`config.mk`:
```
export PLATFORM = asap7
export DESIGN_NAME = sfx_playback_scheduler_flat
export DESIGN_NICKNAME = d
export VERILOG_FILES = /design/src/rtl/sfx_playback_scheduler_pkg.sv /design/src/rtl/sfx_playback_scheduler_if.sv /design/src/rtl/sfx_playback_scheduler_sample_tick_gen.sv /design/src/rtl/sfx_playback_scheduler.sv /design/src/flat_wrapper.sv
export SDC_FILE = /design/constraint.sdc
export NUM_CORES = 1
export LEC_CHECK = 0
export ABC_CLOCK_PERIOD_IN_PS = 860
export BUFFER_PORTS_ARGS = -buffer_cell BUFx2_ASAP7_75t_R
export CAP_MARGIN = 20
export CORE_UTILIZATION = 50
export CORNER = WC
export CTS_CLUSTER_SIZE = 28
export DETAILED_ROUTE_END_ITERATION = 10
export HOLD_SLACK_MARGIN = 2.0
export PLACE_DENSITY = 0.8
export SLEW_MARGIN = 15
export SYNTH_ARGS = -nofsm -noshare
export SYNTH_HDL_FRONTEND = slang
export SYNTH_SLANG_ARGS = --single-unit
```
`constraint.sdc`:
```
# times in ps, capacitances in fF
create_clock -name CLOCK_50 -period 860 [get_ports CLOCK_50]
set_input_delay 0 -clock CLOCK_50 [delete_from_list [all_inputs] [get_ports CLOCK_50]]
set_output_delay 0 -clock CLOCK_50 [all_outputs]
set_load 2 [all_outputs]
```
`src/rtl/sfx_playback_scheduler_pkg.sv`:
```
// Package: sfx_pkg
// Purpose: shared types and constants for the sound-effect playback scheduler.
//   - sfx_state_e : playback FSM states
//   - SFX_*       : requester / clip index assignments
//   - SFX_TICK_DIV: default CLOCK_50 cycles per sample tick (~44.1 kHz)
package sfx_pkg;

    typedef enum logic [2:0] {
        IDLE    = 3'd0,
        LOAD    = 3'd1,
        CAPTURE = 3'd2,
        WRITE   = 3'd3,
        PLAY    = 3'd4
    } sfx_state_e;

    localparam int SFX_MUSIC   = 0;
    localparam int SFX_BOMB    = 1;
    localparam int SFX_EXPLODE = 2;
    localparam int SFX_DEATH   = 3;

    localparam int SFX_TICK_DIV = 1134;

endpackage

```
`src/rtl/sfx_playback_scheduler_if.sv`:
```
// Interface: sfx_playback_scheduler_if
// Purpose: bundles the audio ROM read path and the codec write path.
//   rom_addr        ROM address (scheduler -> ROM)
//   rom_q           ROM data, valid one cycle after rom_addr (ROM -> scheduler)
//   write_ready     codec FIFO has space (codec -> scheduler)
//   write           one-cycle write strobe (scheduler -> codec)
//   writedata_left  sample to codec
//   writedata_right same sample as left
// Modports: master = scheduler side, slave = ROM/codec side.
interface sfx_playback_scheduler_if #(
    parameter int ADDR_W = 14,
    parameter int ROM_W  = 16,
    parameter int OUT_W  = 24
);
    logic [ADDR_W-1:0] rom_addr;
    logic [ROM_W-1:0]  rom_q;
    logic              write_ready;
    logic              write;
    logic [OUT_W-1:0]  writedata_left;
    logic [OUT_W-1:0]  writedata_right;

    modport master (
        output rom_addr, write, writedata_left, writedata_right,
        input  rom_q, write_ready
    );

    modport slave (
        input  rom_addr, write, writedata_left, writedata_right,
        output rom_q, write_ready
    );
endinterface

```
`src/rtl/sfx_playback_scheduler_sample_tick_gen.sv`:
```
// Module: sample_tick_gen
// Purpose: free-running sample-rate divider. Counts 0..TICK_DIV-1 and flags
//          the cycle in which the count wraps.
// Ports:
//   clk      in  system clock
//   reset_n  in  synchronous active-low reset (counter to 0)
//   tick     out 1 during the cycle the counter wraps
module sample_tick_gen
    import sfx_pkg::*;
#(
    parameter int TICK_DIV = SFX_TICK_DIV,
    localparam int CNT_W   = (TICK_DIV > 1) ? $clog2(TICK_DIV) : 1
) (
    input  logic clk,
    input  logic reset_n,
    output logic tick
);

    logic [CNT_W-1:0] cnt_r;
    logic             wrap_s;

    assign wrap_s = (cnt_r == CNT_W'(TICK_DIV - 1));
    assign tick   = wrap_s;

    // Divider counter: wraps to zero after TICK_DIV-1.
    always_ff @(posedge clk) begin
        if (!reset_n) begin
            cnt_r <= '0;
        end else if (wrap_s) begin
            cnt_r <= '0;
        end else begin
            cnt_r <= cnt_r + 1'b1;
        end
    end

endmodule

```
`src/rtl/sfx_playback_scheduler.sv`:
```
// Module: sfx_playback_scheduler
// Purpose: shares one audio ROM and the codec write path among NUM_REQ sound
//          requesters. Trigger pulses are latched as pending, the highest
//          pending index is granted (and may preempt a lower one at a tick
//          boundary), the ROM is stepped once per sample tick and each sample
//          is scaled and handed to the codec. Silence is written every tick
//          while idle or while enable is low.
// Ports:
//   CLOCK_50   in   system clock
//   reset_n    in   synchronous active-low reset
//   enable     in   0 freezes the clip offset and writes silence
//   req        in   one-cycle trigger per requester
//   clip_base  in   packed start addresses, clip i at [i*ADDR_W +: ADDR_W]
//   clip_len   in   packed lengths in samples, 0 disables the clip
//   bus        ROM/codec interface (master side)
//   busy       out  a clip is in progress
//   active_id  out  index of the playing clip, 0 when idle
//   underrun   out  sticky: a tick arrived while a sample was still waiting
module sfx_playback_scheduler
    import sfx_pkg::*;
#(
    parameter int NUM_REQ    = 4,
    parameter int ADDR_W     = 14,
    parameter int ROM_W      = 16,
    parameter int OUT_W      = 24,
    parameter int GAIN_SHIFT = 5,
    parameter int TICK_DIV   = SFX_TICK_DIV,
    localparam int ID_W      = (NUM_REQ > 1) ? $clog2(NUM_REQ) : 1
) (
    input  logic                      CLOCK_50,
    input  logic                      reset_n,
    input  logic                      enable,
    input  logic [NUM_REQ-1:0]        req,
    input  logic [NUM_REQ*ADDR_W-1:0] clip_base,
    input  logic [NUM_REQ*ADDR_W-1:0] clip_len,
    sfx_playback_scheduler_if.master  bus,
    output logic                      busy,
    output logic [ID_W-1:0]           active_id,
    output logic                      underrun
);

    sfx_state_e        state_r, state_nx;
    logic [NUM_REQ-1:0] pending_r, pending_nx, grant_clr_s, len_nz_s;
    logic              busy_r, busy_nx, play_r, play_nx, underrun_r, underrun_nx;
    logic              tick_s, write_s, hi_valid_s, clip_last_s, do_grant_s;
    logic [ID_W-1:0]   active_id_r, active_id_nx, hi_id_s;
    logic [ADDR_W-1:0] base_r, base_nx, len_r, len_nx, offset_r, offset_nx;
    logic [ADDR_W-1:0] rom_addr_r, rom_addr_nx, grant_base_s, grant_len_s;
    logic [OUT_W-1:0]  sample_r, sample_nx;

    // Sign-extend a ROM word to codec width and apply the fixed gain.
    function automatic logic [OUT_W-1:0] scale_sample(input logic [ROM_W-1:0] q);
        logic [OUT_W-1:0] ext;
        ext = {{(OUT_W-ROM_W){q[ROM_W-1]}}, q};
        return ext << GAIN_SHIFT;
    endfunction

    sample_tick_gen #(.TICK_DIV(TICK_DIV)) u_tick (
        .clk     (CLOCK_50),
        .reset_n (reset_n),
        .tick    (tick_s)
    );

    // Highest-index pending requester, and which slots currently accept triggers.
    always_comb begin
        hi_valid_s = 1'b0;
        hi_id_s    = '0;
        len_nz_s   = '0;
        for (int i = 0; i < NUM_REQ; i++) begin
            hi_valid_s  = hi_valid_s | pending_r[i];
            hi_id_s     = pending_r[i] ? ID_W'(i) : hi_id_s;
            len_nz_s[i] = |clip_len[i*ADDR_W +: ADDR_W];
        end
    end

    assign grant_base_s = clip_base[hi_id_s*ADDR_W +: ADDR_W];
    assign grant_len_s  = clip_len[hi_id_s*ADDR_W +: ADDR_W];
    // Compared one bit wider so a zero length granted after a late change still ends.
    assign clip_last_s  = ({1'b0, offset_r} + {{ADDR_W{1'b0}}, 1'b1}) >= {1'b0, len_r};

    // Next-state and datapath updates for the playback FSM.
    always_comb begin
        state_nx     = state_r;
        busy_nx      = busy_r;
        play_nx      = play_r;
        active_id_nx = active_id_r;
        base_nx      = base_r;
        len_nx       = len_r;
        offset_nx    = offset_r;
        rom_addr_nx  = rom_addr_r;
        sample_nx    = sample_r;
        grant_clr_s  = '0;
        write_s      = 1'b0;
        do_grant_s   = 1'b0;
        // A tick that lands while the codec is still refusing the sample is lost.
        underrun_nx  = underrun_r | (tick_s & ~bus.write_ready & (state_r == WRITE));

        case (state_r)
            IDLE: begin
                if (hi_valid_s) begin
                    do_grant_s = 1'b1;
                    state_nx   = PLAY;
                end else if (tick_s) begin
                    // Silent pass keeps the codec fed with zeros.
                    play_nx     = 1'b0;
                    rom_addr_nx = '0;
                    state_nx    = LOAD;
                end else begin
                    state_nx = IDLE;
                end
            end
            PLAY: begin
                if (tick_s) begin
                    play_nx  = enable;
                    state_nx = LOAD;
                    if (hi_valid_s && (hi_id_s > active_id_r)) begin
                        do_grant_s  = 1'b1;
                        rom_addr_nx = grant_base_s;
                    end else begin
                        rom_addr_nx = base_r + offset_r;
                    end
                end else begin
                    state_nx = PLAY;
                end
            end
            LOAD: begin
                state_nx = CAPTURE;
            end
            CAPTURE: begin
                sample_nx = play_r ? scale_sample(bus.rom_q) : '0;
                state_nx  = WRITE;
            end
            WRITE: begin
                if (bus.write_ready) begin
                    write_s = 1'b1;
                    if ((play_r && clip_last_s) || !busy_r) begin
                        // Clip finished (or silent pass): hand over with no idle gap.
                        if (hi_valid_s) begin
                            do_grant_s = 1'b1;
                            state_nx   = PLAY;
                        end else begin
                            busy_nx      = 1'b0;
                            active_id_nx = '0;
                            state_nx     = IDLE;
                        end
                    end else begin
                        offset_nx = play_r ? (offset_r + 1'b1) : offset_r;
                        state_nx  = PLAY;
                    end
                end else begin
                    state_nx = WRITE;
                end
            end
            default: begin
                state_nx = IDLE;
            end
        endcase

        if (do_grant_s) begin
            busy_nx              = 1'b1;
            active_id_nx         = hi_id_s;
            base_nx              = grant_base_s;
            len_nx               = grant_len_s;
            offset_nx            = '0;
            grant_clr_s[hi_id_s] = 1'b1;
        end else begin
            grant_clr_s = '0;
        end

        // A new trigger wins over the clear, so a same-cycle replay stays queued.
        pending_nx = (pending_r & ~grant_clr_s) | (req & len_nz_s);
    end

    // State and datapath registers.
    always_ff @(posedge CLOCK_50) begin
        if (!reset_n) begin
            state_r     <= IDLE;
            pending_r   <= '0;
            busy_r      <= 1'b0;
            play_r      <= 1'b0;
            underrun_r  <= 1'b0;
            active_id_r <= '0;
            base_r      <= '0;
            len_r       <= '0;
            offset_r    <= '0;
            rom_addr_r  <= '0;
            sample_r    <= '0;
        end else begin
            state_r     <= state_nx;
            pending_r   <= pending_nx;
            busy_r      <= busy_nx;
            play_r      <= play_nx;
            underrun_r  <= underrun_nx;
            active_id_r <= active_id_nx;
            base_r      <= base_nx;
            len_r       <= len_nx;
            offset_r    <= offset_nx;
            rom_addr_r  <= rom_addr_nx;
            sample_r    <= sample_nx;
        end
    end

    // The strobe follows write_ready directly; reset suppresses it in the same cycle.
    assign bus.write           = write_s & reset_n;
    assign bus.rom_addr        = rom_addr_r;
    assign bus.writedata_left  = sample_r;
    assign bus.writedata_right = sample_r;
    assign busy                = busy_r;
    assign active_id           = active_id_r;
    assign underrun            = underrun_r;

endmodule

```
`src/flat_wrapper.sv`:
```
// flat-port wrapper written by rule: the top's interface ports become plain ports
module sfx_playback_scheduler_flat import sfx_pkg::*;
#(
    parameter int NUM_REQ    = 4,
    parameter int ADDR_W     = 14,
    parameter int ROM_W      = 16,
    parameter int OUT_W      = 24,
    parameter int GAIN_SHIFT = 5,
    parameter int TICK_DIV   = SFX_TICK_DIV,
    localparam int ID_W      = (NUM_REQ > 1) ? $clog2(NUM_REQ) : 1
)
  (CLOCK_50, reset_n, enable, req, clip_base, clip_len, busy, active_id, underrun, bus_rom_addr, bus_write, bus_writedata_left, bus_writedata_right, bus_rom_q, bus_write_ready);
  sfx_playback_scheduler_if #(.ADDR_W(ADDR_W), .ROM_W(ROM_W), .OUT_W(OUT_W)) bus_i ();
  input  logic CLOCK_50;
  input  logic reset_n;
  input  logic enable;
  input  logic [NUM_REQ-1:0] req;
  input  logic [NUM_REQ*ADDR_W-1:0] clip_base;
  input  logic [NUM_REQ*ADDR_W-1:0] clip_len;
  output logic busy;
  output logic [ID_W-1:0] active_id;
  output logic underrun;
  output wire logic [$bits(bus_i.rom_addr)-1:0] bus_rom_addr;
  output wire logic [$bits(bus_i.write)-1:0] bus_write;
  output wire logic [$bits(bus_i.writedata_left)-1:0] bus_writedata_left;
  output wire logic [$bits(bus_i.writedata_right)-1:0] bus_writedata_right;
  input wire logic [$bits(bus_i.rom_q)-1:0] bus_rom_q;
  input wire logic [$bits(bus_i.write_ready)-1:0] bus_write_ready;
  assign bus_rom_addr = bus_i.rom_addr;
  assign bus_write = bus_i.write;
  assign bus_writedata_left = bus_i.writedata_left;
  assign bus_writedata_right = bus_i.writedata_right;
  assign bus_i.rom_q = bus_rom_q;
  assign bus_i.write_ready = bus_write_ready;
  sfx_playback_scheduler #(.NUM_REQ(NUM_REQ), .ADDR_W(ADDR_W), .ROM_W(ROM_W), .OUT_W(OUT_W), .GAIN_SHIFT(GAIN_SHIFT), .TICK_DIV(TICK_DIV)) u_core (.CLOCK_50(CLOCK_50), .reset_n(reset_n), .enable(enable), .req(req), .clip_base(clip_base), .clip_len(clip_len), .bus(bus_i), .busy(busy), .active_id(active_id), .underrun(underrun));
endmodule
```
==> summary.md, run 1 <==
| Metric | Value |
|---|---|
| CP required | 937 ps |
| Most used cell, CP | MAJx2 |
| Core area | between 150 and 200 um2 |
| Slowest-stage cell, CP | DFFHQNx1 |
| Total Power | between 200 and 300 uW |
| Worst Skew | roughly 8 ps |
| CP cell instances | NOR2x1, FAx1, MAJx2, MAJx2, INVx2, FAx1, INVx1, FAx1, INVx1, FAx1, MAJx2, MAJx2, MAJx2, MAJx2, MAJx2, MAJx2, XNOR2x2, AO221x1, AND2x2 |
| Setup CP Type | register to register |
| Pre-CTS WS | between 15 and 20 ps |
| # Max-Cap Violations | 0 |
| Arrival @ worst endpoint | 919 ps |
| Yosys warns | 1 |
| Mapped cell area | 101.4 um2 |
| Detail Route Antenna Nets | 0 |
| Seq/Total Area, Yosys | 0.2732 |
| Hold path startpoint | bus_rom_q[12] |
| Share of layout cells above drive strength 1 | 0.5288 |
| Clock buffer count from CTS | 9 |
| Clk Latency, worst-skew pair | slightly below 100 ps |
| CTS max path bufs | 2 |
| TritonRoute pass-1 iters | 3 |
| Min-delay worst type | input pin to register |
| Clk sink count | between 90 and 100 |
| Cell Rows | 52 |
| Vias in the first global route | roughly 7600 |
| CTS tree | built |
| Fmax | roughly 1200 MHz |
| Final wirelength | between 2000 and 2500 um |
| Gr usage total | 0.1042 |
| Pin count of the biggest net entering global routing | between 50 and 60 |
| Final cell count without fillers | approximately 1100 |
| Relative slew slack | 0.3306 |
| Synth top area cells | DFFHQNx1 27%, BUFx2 6.7%, AND2x2 5.9%, AO21x1 5.9%, OA222x2 4.8% |
| Buf/Inv on CP | 3 |
| #FFs+latches synth | 95 |
| Avg Synthesized Cell Area | between 0.1 and 0.15 um2 |
| Die Wd | 16.24 um |
| Yosys cell types | 41 |
| PnR worst setup slack | ~17 ps |
| Post-Syn Instances | around 840 |
| Yosys top cell by area | DFFHQNx1 |
| Period minus WS final | about 840 ps |
| Max Transition Viols Final | 0 |
| Setup TNS | 0 ps |
| Hold Crit Depth | 5 |
| Reg2reg start | u_core.offset_r[0]$_SDFFE_PP0P_ |
| PortBufs | 192 |
| Initial Utilization | 0.5086 |
| CP endpoint kind | register |
| First-pass GRT wire length | 3634 um |
| Clock Tree Root | BUFx4 |
| CP top delay family | adder cells |
| # DRC | 0 |
| Final hold vios | 0 |
| Crit share post-route | 0.9800 |
| Grt ovf | 0 |
| Min-Delay Endpoint | u_core.bus.writedata_left[17]$_SDFFE_PN0P_ |
| Static leakage | around 1.5 uW |
| Hpwl dp | about 1800 um |
| H-tree depth | 3 |
| Dpl cells | 1052 |
| Fin Hold WS | about 7.1 ps |
| VDD IR max | 869.5 uV |
| Final setup vio count | 0 |
| DRT iter0 DRCs | between 200 and 250 |
| RSZ-0062 raised after global routing | yes |
| Drt wl/cell | between 2 and 2.5 um |
| CP Max Fanout | 2 |
| Vias per inst | just over 7 |
| Critical R2R Capture | u_core.bus.rom_addr[13]$_SDFFE_PN0P_ |
| Routability cong. | just over 0.6 |
| Nets | approximately 1200 |
| Die area | approximately 260 um2 |
| Die Height | approximately 16 um |
| Delay of the slowest critical-path stage | slightly above 90 ps |
| Area grow syn2layout | 17.20% |
| Power Density | about 2400 mW/mm2 |
| Worst setup SP type | register |
| Routed vias | just over 8000 |
| Worst-Margin Slew | about 210 ps |
| Status | finished, final reports clean |
| # diodes | 0 |
| Worst R2R Path Depth | 19 |
| Post-synth top area share | 0.2732 |
| CTS clk-pin slew, worst paths | 44 ps |
| IO Pins | between 200 and 250 |
| R2R setup slack | 17 ps |
[how the worst max path moves through the flow]
stage                                          from  cells past startpoint                                    to  slack (ps)
finish              u_core.offset_r[0]$_SDFFE_PP0P_                     19  u_core.bus.rom_addr[13]$_SDFFE_PN0P_          17
detailed placement    u_core.base_r[0]$_SDFFE_PN0P_                     19  u_core.bus.rom_addr[13]$_SDFFE_PN0P_          20
global placement      u_core.base_r[0]$_SDFFE_PN0P_                     19  u_core.bus.rom_addr[13]$_SDFFE_PN0P_          32
floorplan           u_core.offset_r[0]$_SDFFE_PP0P_                     20  u_core.bus.rom_addr[13]$_SDFFE_PN0P_           8
CTS                   u_core.base_r[0]$_SDFFE_PN0P_                     19  u_core.bus.rom_addr[13]$_SDFFE_PN0P_          14
global route          u_core.base_r[0]$_SDFFE_PN0P_                     19  u_core.bus.rom_addr[13]$_SDFFE_PN0P_          -5
[tightest hold or removal path, stage by stage]
cell    delay (ps)
BUFx2           23
BUFx2           26
BUFx2           26
AND3x1          21
OA21x2          34
[cells in the final DEF (no fill, tap or decap), drive strengths merged, types with 7 or more instances in the layout]
cell type / netlist / routed
XNOR2: 22 / 22
OA222: 28 / 28
BUF: 110 / 287
OR4: 19 / 19
AND3: 32 / 32
DFFHQN: 95 / 95
OR2: 7 / 7
AND2: 68 / 68
XOR2: 10 / 10
OR3: 20 / 20
AO221: 8 / 8
OA211: 40 / 40
OAI21: 8 / 8
INV: 87 / 88
AO211: 16 / 16
AO21: 69 / 69
NAND2: 26 / 26
NOR2: 52 / 52
OR5: 7 / 7
MAJ: 17 / 17
OA21: 39 / 39
AND4: 16 / 16
TIELO: 1 / 10
AO22: 12 / 12
[layout make-up]
class | count | area [um2]
Clock buffer | 15 | 2.624
Clock inverter | 1 | 0.07290
Fill cell | 1034 | 80.55
Inverter | 87 | 3.835
Multi-Input combinational cell | 543 | 61.12
Sequential cell | 95 | 27.70
Tap cell | 104 | 3.033
Tie cell | 10 | 0.4374
Timing Repair Buffer | 272 | 20.02
[cell families (layout without fill, tap and decap cells)]
family                   Yosys count  in the layout  synth area share
other                              1             10         0.0004313
flip-flops                        95             95            0.2732
AO/OA/AOI/OAI                    238            238            0.2933
AND/OR/NAND/NOR                  251            251            0.2265
buffers and inverters            197            375            0.1237
XOR/XNOR                          32             32           0.05090
adder cells (fa/ha/maj)           22             22           0.03206
[what timing repair did]
item                                   CTS  global route
setup buffers                            0             2
endpoints found under the hold margin   44             5
setup endpoints to repair                0             1
hold buffers                            50             5
gates resized for setup                  0             1
[Yosys cell counts]
| master | number |
|---|---|
| XOR2x2 | 10 |
| DFFHQNx1 | 95 |
| AND2x2 | 68 |
| OR2x2 | 7 |
| AO221x1 | 8 |
| AO32x1 | 3 |
| OA221x2 | 1 |
| BUFx3 | 9 |
| OA21x2 | 39 |
| TIELOx1 | 1 |
| NOR2x1 | 52 |
| XNOR2x1 | 2 |
| OA22x2 | 1 |
| AOI221x1 | 1 |
| AO22x1 | 11 |
| AO211x2 | 16 |
| BUFx6f | 8 |
| AOI21x1 | 6 |
| FAx1 | 5 |
| OR4x1 | 19 |
| OA211x2 | 40 |
| AO22x2 | 1 |
| XNOR2x2 | 20 |
| OAI21x1 | 8 |
| OR5x1 | 7 |
| NAND2x1 | 26 |
| OA222x2 | 28 |
| AO21x1 | 68 |
| AND4x1 | 16 |
| OR3x1 | 20 |
| INVx1 | 87 |
| MAJx2 | 17 |
| OAI22x1 | 1 |
| AO31x2 | 1 |
| AO21x2 | 1 |
| NOR3x1 | 4 |
| AOI211x1 | 2 |
| AOI22x1 | 1 |
| BUFx2 | 93 |
| OA31x2 | 1 |
| AND3x1 | 32 |
[flip-flops by register name, indices dropped and copies added, names as in the netlist]
name	count
u_core.active_id	2
u_core.base_r	14
u_core.bus.rom_addr	14
u_core.bus.writedata_left	16
u_core.busy	1
u_core.len_r	14
u_core.offset_r	14
u_core.pending_r	4
u_core.play_r	1
u_core.state_r	3
u_core.u_tick.cnt_r	11
u_core.underrun	1
[stage by stage]
step                      utilization  area, um2
final                          0.5960      118.8
after CTS                      0.5922      118.1
after detailed placement       0.5604      111.7
after global placement         0.5592      111.5
after floorplan                     -      101.8
after global routing           0.5960      118.8
[power breakdown]
| group | internal (uW) | leakage (uW) | switching (uW) |
|---|---|---|---|
| Combinational | 47.2 | 1.24 | 36.8 |
| Clock | 48.8 | 0.0527 | 35.7 |
| Sequential | 113 | 0.251 | 6.52 |
[metal layers]
layer | up-vias | global-route usage | wire [um]
M7 | - | 0 | 0
M6 | 0 | 0 | 0
M5 | 0 | 0.02994 | 64
M4 | 69 | 0.04871 | 340
M3 | 564 | 0.1947 | 1071
M2 | 4306 | 0.2368 | 858
M1 | 3241 | - | -
(Power assumes the default switching activity.)
==> run 2, diff against run 1 <==
--- a/config.mk
+++ b/config.mk
@@ -5,6 +5,7 @@
 export SDC_FILE = /design/constraint.sdc
 export NUM_CORES = 1
 export LEC_CHECK = 0
+export ABC_AREA = 1
 export ABC_CLOCK_PERIOD_IN_PS = 860
 export BUFFER_PORTS_ARGS = -buffer_cell BUFx2_ASAP7_75t_R
 export CAP_MARGIN = 20
@@ -13,8 +14,10 @@
 export CTS_CLUSTER_SIZE = 28
 export DETAILED_ROUTE_END_ITERATION = 10
 export HOLD_SLACK_MARGIN = 2.0
-export PLACE_DENSITY = 0.8
+export PLACE_DENSITY = 0.79
 export SLEW_MARGIN = 15
 export SYNTH_ARGS = -nofsm -noshare
 export SYNTH_HDL_FRONTEND = slang
+export SYNTH_HIERARCHICAL = 1
+export SYNTH_MINIMUM_KEEP_SIZE = 0
 export SYNTH_SLANG_ARGS = --single-unit
==> run 2 against run 1 <==
Area after synthesis up 6.0%; global-route usage is 0.54 points higher; critical endpoint is now u_core/pending_r[0]$_SDFF_PN0_; clock-buffer cell count is 4 lower; highest routed layer unchanged; design area rose by 7.1%; clock power fell by 32%; largest power group unchanged; worst setup slack gained 70 ps.
==> summary.md, run 2 <==
| Metric | Value |
|---|---|
| Synth top cells by count | 117 x INVx1, 95 x DFFHQNx1, 86 x NOR2x1, 85 x AND2x2, 85 x BUFx2 |
| Delay of the slowest critical-path stage | between 100 and 150 ps |
| Wire length on M2 | 910 um |
| Worst-Margin Slew | 220.6 ps |
| PnR worst setup slack | around 88 ps |
| Pin count of the biggest net entering global routing | 59 |
| Most common cell in the netlist | INVx1 |
| Flop pwr share | 0.439 |
| CTS tree | built |
| Crit share post-route | 0.8981 |
| RSZ-0062 raised after global routing | no |
| # DRC | 0 |
| Number of flip-flops in the largest register | 16 |
| Combinational share of power | 0.347 |
| VDD IR max | between 800 and 900 uV |
| TritonRoute pass-1 iters | 4 |
| Most common cell after layout, fill and taps aside | BUFx2 |
| Slowest-stage cell, CP | DFFHQNx1 |
| Die Wd | ~17 um |
| M3 wire len | approximately 1200 um |
| Worst setup SP type | register |
| Relative slew slack | 0.3106 |
| Gr usage total | 0.1096 |
| Vias per inst | between 6 and 7 |
| Period minus WS final | ~770 ps |
| Nets | 1312 |
| Setup TNS | 0 ps |
| # diodes | 0 |
| Cell Rows | 54 |
| Core area | 213.4 um2 |
| Clk sink count | 95 |
| DRT iter0 DRCs | around 160 |
| Yosys cell types | 36 |
| Detail Route Antenna Nets | 0 |
| Final cell count without fillers | approximately 1300 |
| Clk pwr share | 0.214 |
| Clock Tree Root | BUFx4 |
| CP cell instances | NOR2x2, NAND2x1, INVx1, NAND2x1, OAI21x1, AOI21x1, NOR2x1, NAND3x1, NOR3x1, OAI21x1, NAND2x1, AOI21x1, BUFx3, OAI21x1, AOI21x1, BUFx2 |
| Avg Synthesized Cell Area | about 0.11 um2 |
| Dpl cells | approximately 1200 |
| Share of layout cells above drive strength 1 | 0.4533 |
| Initial Utilization | 0.5038 |
| CP top delay family | simple AND/OR/NAND/NOR gates |
| Buf/Inv on CP | 3 |
| Final instance area | between 100 and 150 um2 |
| Most used DFF post-synth | DFFHQNx1 |
| FFs w/ async S/R, synth | 0 |
| Post-DP Area | 118.3 um2 |
| CP endpoint kind | register |
| CP Max Fanout | 29 |
| Post-synth top area share | 0.2577 |
| Reg2reg start | u_core/offset_r[1]$_SDFFE_PP0P_ |
| Area grow syn2layout | 18.35% |
| Worst Skew | slightly above 9 ps |
| Final hold vios | 0 |
| Min-delay worst type | input pin to register |
| Die Height | 16.66 um |
| #FFs+latches synth | 95 |
| Routed vias | between 8000 and 9000 |
| First-pass GRT wire length | 4004 um |
| Fmax | between 1000 and 1500 MHz |
| Yosys top cell by area | DFFHQNx1 |
| Setup bufs post-CTS | 0 |
| Drt wl/cell | 1.968 um |
| Synth top area cells | DFFHQNx1 26%, NOR2x1 7.0%, AND2x2 6.9%, AO21x1 6.3%, AOI21x1 6.3% |
| Psw | ~87 uW |
| # Max-Cap Violations | 0 |
| CTS clk-pin slew, worst paths | ~43 ps |
| Routability cong. | ~0.58 |
| M4 Use GR | 0.03756 |
| GRT Max-Usage Layer | M2 |
| Power Density | between 2000 and 2500 mW/mm2 |
| Switching share of power | 0.3273 |
| Max Transition Viols Final | 0 |
| Grt ovf | 0 |
| Clock buffer count from CTS | 9 |
| Status | finished, final reports clean |
| Pint | about 180 uW |
| M4 WL post-DR | just under 300 um |
| Post-Syn Instances | approximately 950 |
| H-tree depth | 3 |
| PortBufs | about 190 |
| Pre-CTS WS | approximately 110 ps |
| CP required | between 900 and 1000 ps |
| Most frequent cells in the layout | 297 x BUFx2, 115 x INVx1, 94 x DFFHQNx1 |
| M2 Resource Use GR | 0.2451 |
| Clk Latency, worst-skew pair | roughly 98 ps |
| Final setup vio count | 0 |
| IO Pins | just over 200 |
| Yosys warns | 34 |
| CTS max path bufs | 2 |
| Seq/Total Area, Yosys | 0.2577 |
| Grt M3 use | 0.2174 |
| Final wirelength | approximately 2500 um |
| Static leakage | ~1.6 uW |
| Total Power | about 270 uW |
| Die area | about 280 um2 |
| Arrival @ worst endpoint | roughly 850 ps |
| Crit path launch | u_core/offset_r[1]$_SDFFE_PP0P_ |
| Vias in the first global route | between 8000 and 9000 |
| Hpwl dp | 1965 um |
| Hold path startpoint | clip_base[45] |
| Mapped cell area | 107.5 um2 |
| Setup CP Type | register to register |
## run 2: worst paths after layout
| kind | end | slack, ps | cells past startpoint |
|---|---|---|---|
| worst min register to register | u_core/underrun$_SDFF_PN0_ | 80 | 1 |
| worst max register to register | u_core/pending_r[0]$_SDFF_PN0_ | 88 | 16 |
| worst max-delay path | u_core/pending_r[0]$_SDFF_PN0_ | 88 | 16 |
| worst min-delay path | u_core/base_r[3]$_SDFFE_PN0P_ | 5 | 5 |
## run 2: through the flow
stage | util | hold slack [ps]
after floorplan | - | 3.893
after global placement | 0.5547 | 33.70
after detailed placement | 0.5547 | 35.92
after CTS | 0.5953 | 2.062
after global routing | 0.5963 | 2.645
final | 0.5963 | 4.610
## run 2: timing repair
action                     4_1_cts  5_1_grt
hold endpoints to repair        45        2
hold buffers                    94        3
setup endpoints to repair        0        0
resized for setup                0        0
## run 2: cells by family after synthesis
logic type	share of synthesized area
fa+ha+maj	0.008138
compound gates	0.2995
simple gates	0.2782
buf+inv	0.1203
other cells	0.0004069
flops	0.2577
xor+xnor	0.03581
## run 2: per-layer routing
| metal | part of all wire | vias up |
|---|---|---|
| M1 | - | 3543 |
| M2 | 0.36 | 4619 |
| M3 | 0.48 | 582 |
| M4 | 0.12 | 151 |
| M5 | 0.045 | 0 |
| M6 | 0 | 0 |
| M7 | 0 | - |
## run 2: power by group through the flow
stage	Sequential, uW	Combinational, uW	Clock (uW)
6_report	117	92.6	57.1
5_1_grt	118	96.7	60.6
3_3_place_gp	122	83.1	0
4_1_cts	117	91.6	57.4
3_5_place_dp	122	83.9	0
2_1_floorplan	121	69.3	0
## run 2: layout make-up
class	instances	area, um2
Multi-Input combinational cell	638	66.83
Tap cell	108	3.149
Inverter	118	5.234
Fill cell	1074	86.14
Timing Repair Buffer	301	22.05
Tie cell	10	0.4374
Clock buffer	11	1.108
Clock inverter	5	0.6998
Sequential cell	95	27.72
## run 2: worst register-to-register path, stage by stage (launching register included)
cell and delay, ps:
DFFHQNx1 130, NOR2x2 48, NAND2x1 51, INVx1 26
NAND2x1 47, OAI21x1 33, AOI21x1 25, NOR2x1 31
NAND3x1 37, NOR3x1 32, OAI21x1 34, NAND2x1 44
AOI21x1 44, BUFx3 87, OAI21x1 34, AOI21x1 22
BUFx2 33
==> run 3, diff against run 2 <==
--- a/config.mk
+++ b/config.mk
@@ -9,12 +9,14 @@
 export ABC_CLOCK_PERIOD_IN_PS = 860
 export BUFFER_PORTS_ARGS = -buffer_cell BUFx2_ASAP7_75t_R
 export CAP_MARGIN = 20
-export CORE_UTILIZATION = 50
+export CELL_PAD_IN_SITES_DETAIL_PLACEMENT = 1
+export CELL_PAD_IN_SITES_GLOBAL_PLACEMENT = 2
+export CORE_UTILIZATION = 30
 export CORNER = WC
 export CTS_CLUSTER_SIZE = 28
 export DETAILED_ROUTE_END_ITERATION = 10
 export HOLD_SLACK_MARGIN = 2.0
-export PLACE_DENSITY = 0.79
+export PLACE_DENSITY_LB_ADDON = 0.1
 export SLEW_MARGIN = 15
 export SYNTH_ARGS = -nofsm -noshare
 export SYNTH_HDL_FRONTEND = slang
==> run 3 against run 2 <==
Worst setup slack lost 31 ps; clock-buffer cell count grew 1; combinational power grew 2%; sequential share of layout area shrank 0.29 points.
==> summary.md, run 3 (synthesis gave the netlist of run 2 again) <==
| Metric | Value |
|---|---|
| Vias per inst | around 6.5 |
| Arrival @ worst endpoint | between 800 and 900 ps |
| First-pass GRT wire length | ~4700 um |
| Grt ovf | 0 |
| # Max-Cap Violations | 0 |
| Worst setup SP type | register |
| Power Density | between 2000 and 2500 mW/mm2 |
| Core area | roughly 350 um2 |
| CP required | roughly 950 ps |
| Most common cell after layout, fill and taps aside | BUFx2 |
| Area grow syn2layout | 19.97% |
| IO Pins | around 200 |
| PnR worst setup slack | around 57 ps |
| CP endpoint kind | register |
| Period minus WS final | roughly 800 ps |
| Max Transition Viols Final | 0 |
| Final wirelength | approximately 3000 um |
| Pre-CTS WS | 77.98 ps |
| Clk Latency, worst-skew pair | 102 ps |
| Routed vias | approximately 8600 |
| # diodes | 0 |
| Setup CP Type | register to register |
| Worst Skew | approximately 10 ps |
| PortBufs | about 190 |
| Pin count of the biggest net entering global routing | 58 |
| Gr usage total | 0.08526 |
| Crit share post-route | 0.9342 |
| Die area | ~440 um2 |
| Pint | 187.1 uW |
| Final setup vio count | 0 |
| Static leakage | around 1.6 uW |
| Flop pwr share | 0.420 |
| Detail Route Antenna Nets | 0 |
| Final instance area | 129.0 um2 |
| Fmax | 1245 MHz |
| Clock Tree Root | BUFx4 |
| Die Wd | about 21 um |
| CTS clk-pin slew, worst paths | slightly above 50 ps |
| Combinational share of power | 0.338 |
| H-tree depth | 3 |
| Min-delay worst type | input pin to register |
| Routability cong. | ~0.55 |
| Share of layout cells above drive strength 1 | 0.4549 |
| CTS max path bufs | 2 |
| # DRC | 0 |
| Status | finished, final reports clean |
| CP Max Fanout | 33 |
| Post-DP Area | 119.7 um2 |
| M3 wire len | 1367 um |
| VDD IR max | 889.1 uV |
| Initial Utilization | 0.3053 |
| Cell Rows | ~70 |
| Final hold vios | 0 |
| Die Height | between 20 and 25 um |
| Nets | between 1000 and 1500 |
| CTS tree | built |
| M4 WL post-DR | 268 um |
| Switching share of power | 0.3248 |
| Psw | approximately 91 uW |
| Relative slew slack | 0.3631 |
| Setup TNS | 0 ps |
| Clk sink count | 95 |
| Wire length on M2 | between 1000 and 1500 um |
| DRT iter0 DRCs | between 100 and 150 |
| RSZ-0062 raised after global routing | no |
| Most frequent cells in the layout | 304 x BUFx2, 117 x INVx1, 94 x DFFHQNx1 |
| Clock buffer count from CTS | 9 |
| TritonRoute pass-1 iters | 3 |
| Vias in the first global route | approximately 8600 |
| Drt wl/cell | about 2.3 um |
| Hpwl dp | about 2400 um |
| Clk pwr share | 0.242 |
| Worst-Margin Slew | between 200 and 250 ps |
| Setup bufs post-CTS | 0 |
| Number of flip-flops in the largest register | 16 |
[run 3: area by class of cell]
| cell class | instances | area, um2 |
|---|---|---|
| clock inverter | 4 | 0.6124 |
| multi-input combinational | 638 | 66.83 |
| tap | 138 | 4.024 |
| inverter | 118 | 5.205 |
| fill | 2304 | 223.1 |
| timing repair buffer | 308 | 22.58 |
| sequential | 95 | 27.72 |
| tie | 10 | 0.4374 |
| clock buffer | 12 | 1.545 |
[run 3: path summary, 6_finish.rpt]
check             slack, ps                             from                             end  depth (start not counted)
setup / recovery         57  u_core/offset_r[1]$_SDFFE_PP0P_  u_core/pending_r[1]$_SDFF_PN0_                         16
hold / removal            6                     clip_len[28]    u_core/len_r[0]$_SDFFE_PN0P_                          5
setup reg to reg         57  u_core/offset_r[1]$_SDFFE_PP0P_  u_core/pending_r[1]$_SDFF_PN0_                         16
hold reg to reg          99     u_core/len_r[0]$_SDFFE_PN0P_    u_core/len_r[0]$_SDFFE_PN0P_                          2
[run 3: worst max-delay path, cell delays in order, from the launching register on]
cell and delay, ps:
DFFHQNx1 131, NOR2x2 47, NAND2x1 50, INVx1 26
NAND2x1 48, OAI21x1 34, AOI21x1 25, NOR2x1 30
NAND3x1 36, NOR3x1 34, OAI21x1 39, NAND2x1 37
AOI21x1 82, BUFx6f 76, OAI21x1 28, AOI21x1 22
BUFx2 34
[run 3: stage by stage]
stage | hold slack, ps | instances | util | total power [uW]
global placement | 37.03 | 1210 | 0.3400 | 208.2
detailed placement | 38.89 | 1210 | 0.3400 | 208.5
finish | 5.622 | 1323 | 0.3663 | 279.4
global route | 3.870 | 1323 | 0.3663 | 290.0
floorplan | 3.893 | 962 | - | 190.0
CTS | 2.376 | 1323 | 0.3663 | 282.1
[run 3: per-layer routing]
layer,vias up,global-route usage,share of wire
M3,376,0.1616,0.45
M2,4634,0.2006,0.44
M5,0,0.01648,0.024
M1,3557,-,-
M4,80,0.03789,0.088
M6,0,0,0
M7,-,0,0
[run 3: repair_timing]
item | in CTS | in global routing
hold endpoints to repair | 54 | 0
hold buffers | 97 | 0
gates resized for setup | 0 | 0
[run 3: power by group through the flow]
stage                     Sequential [uW]  Clock [uW]  Combinational, uW
after global routing                  118        72.2               99.8
after detailed placement              122           0               86.5
after floorplan                       121           0               69.3
after CTS                             117        69.5               95.2
final                                 117        67.7               94.4
after global placement                122           0               86.1
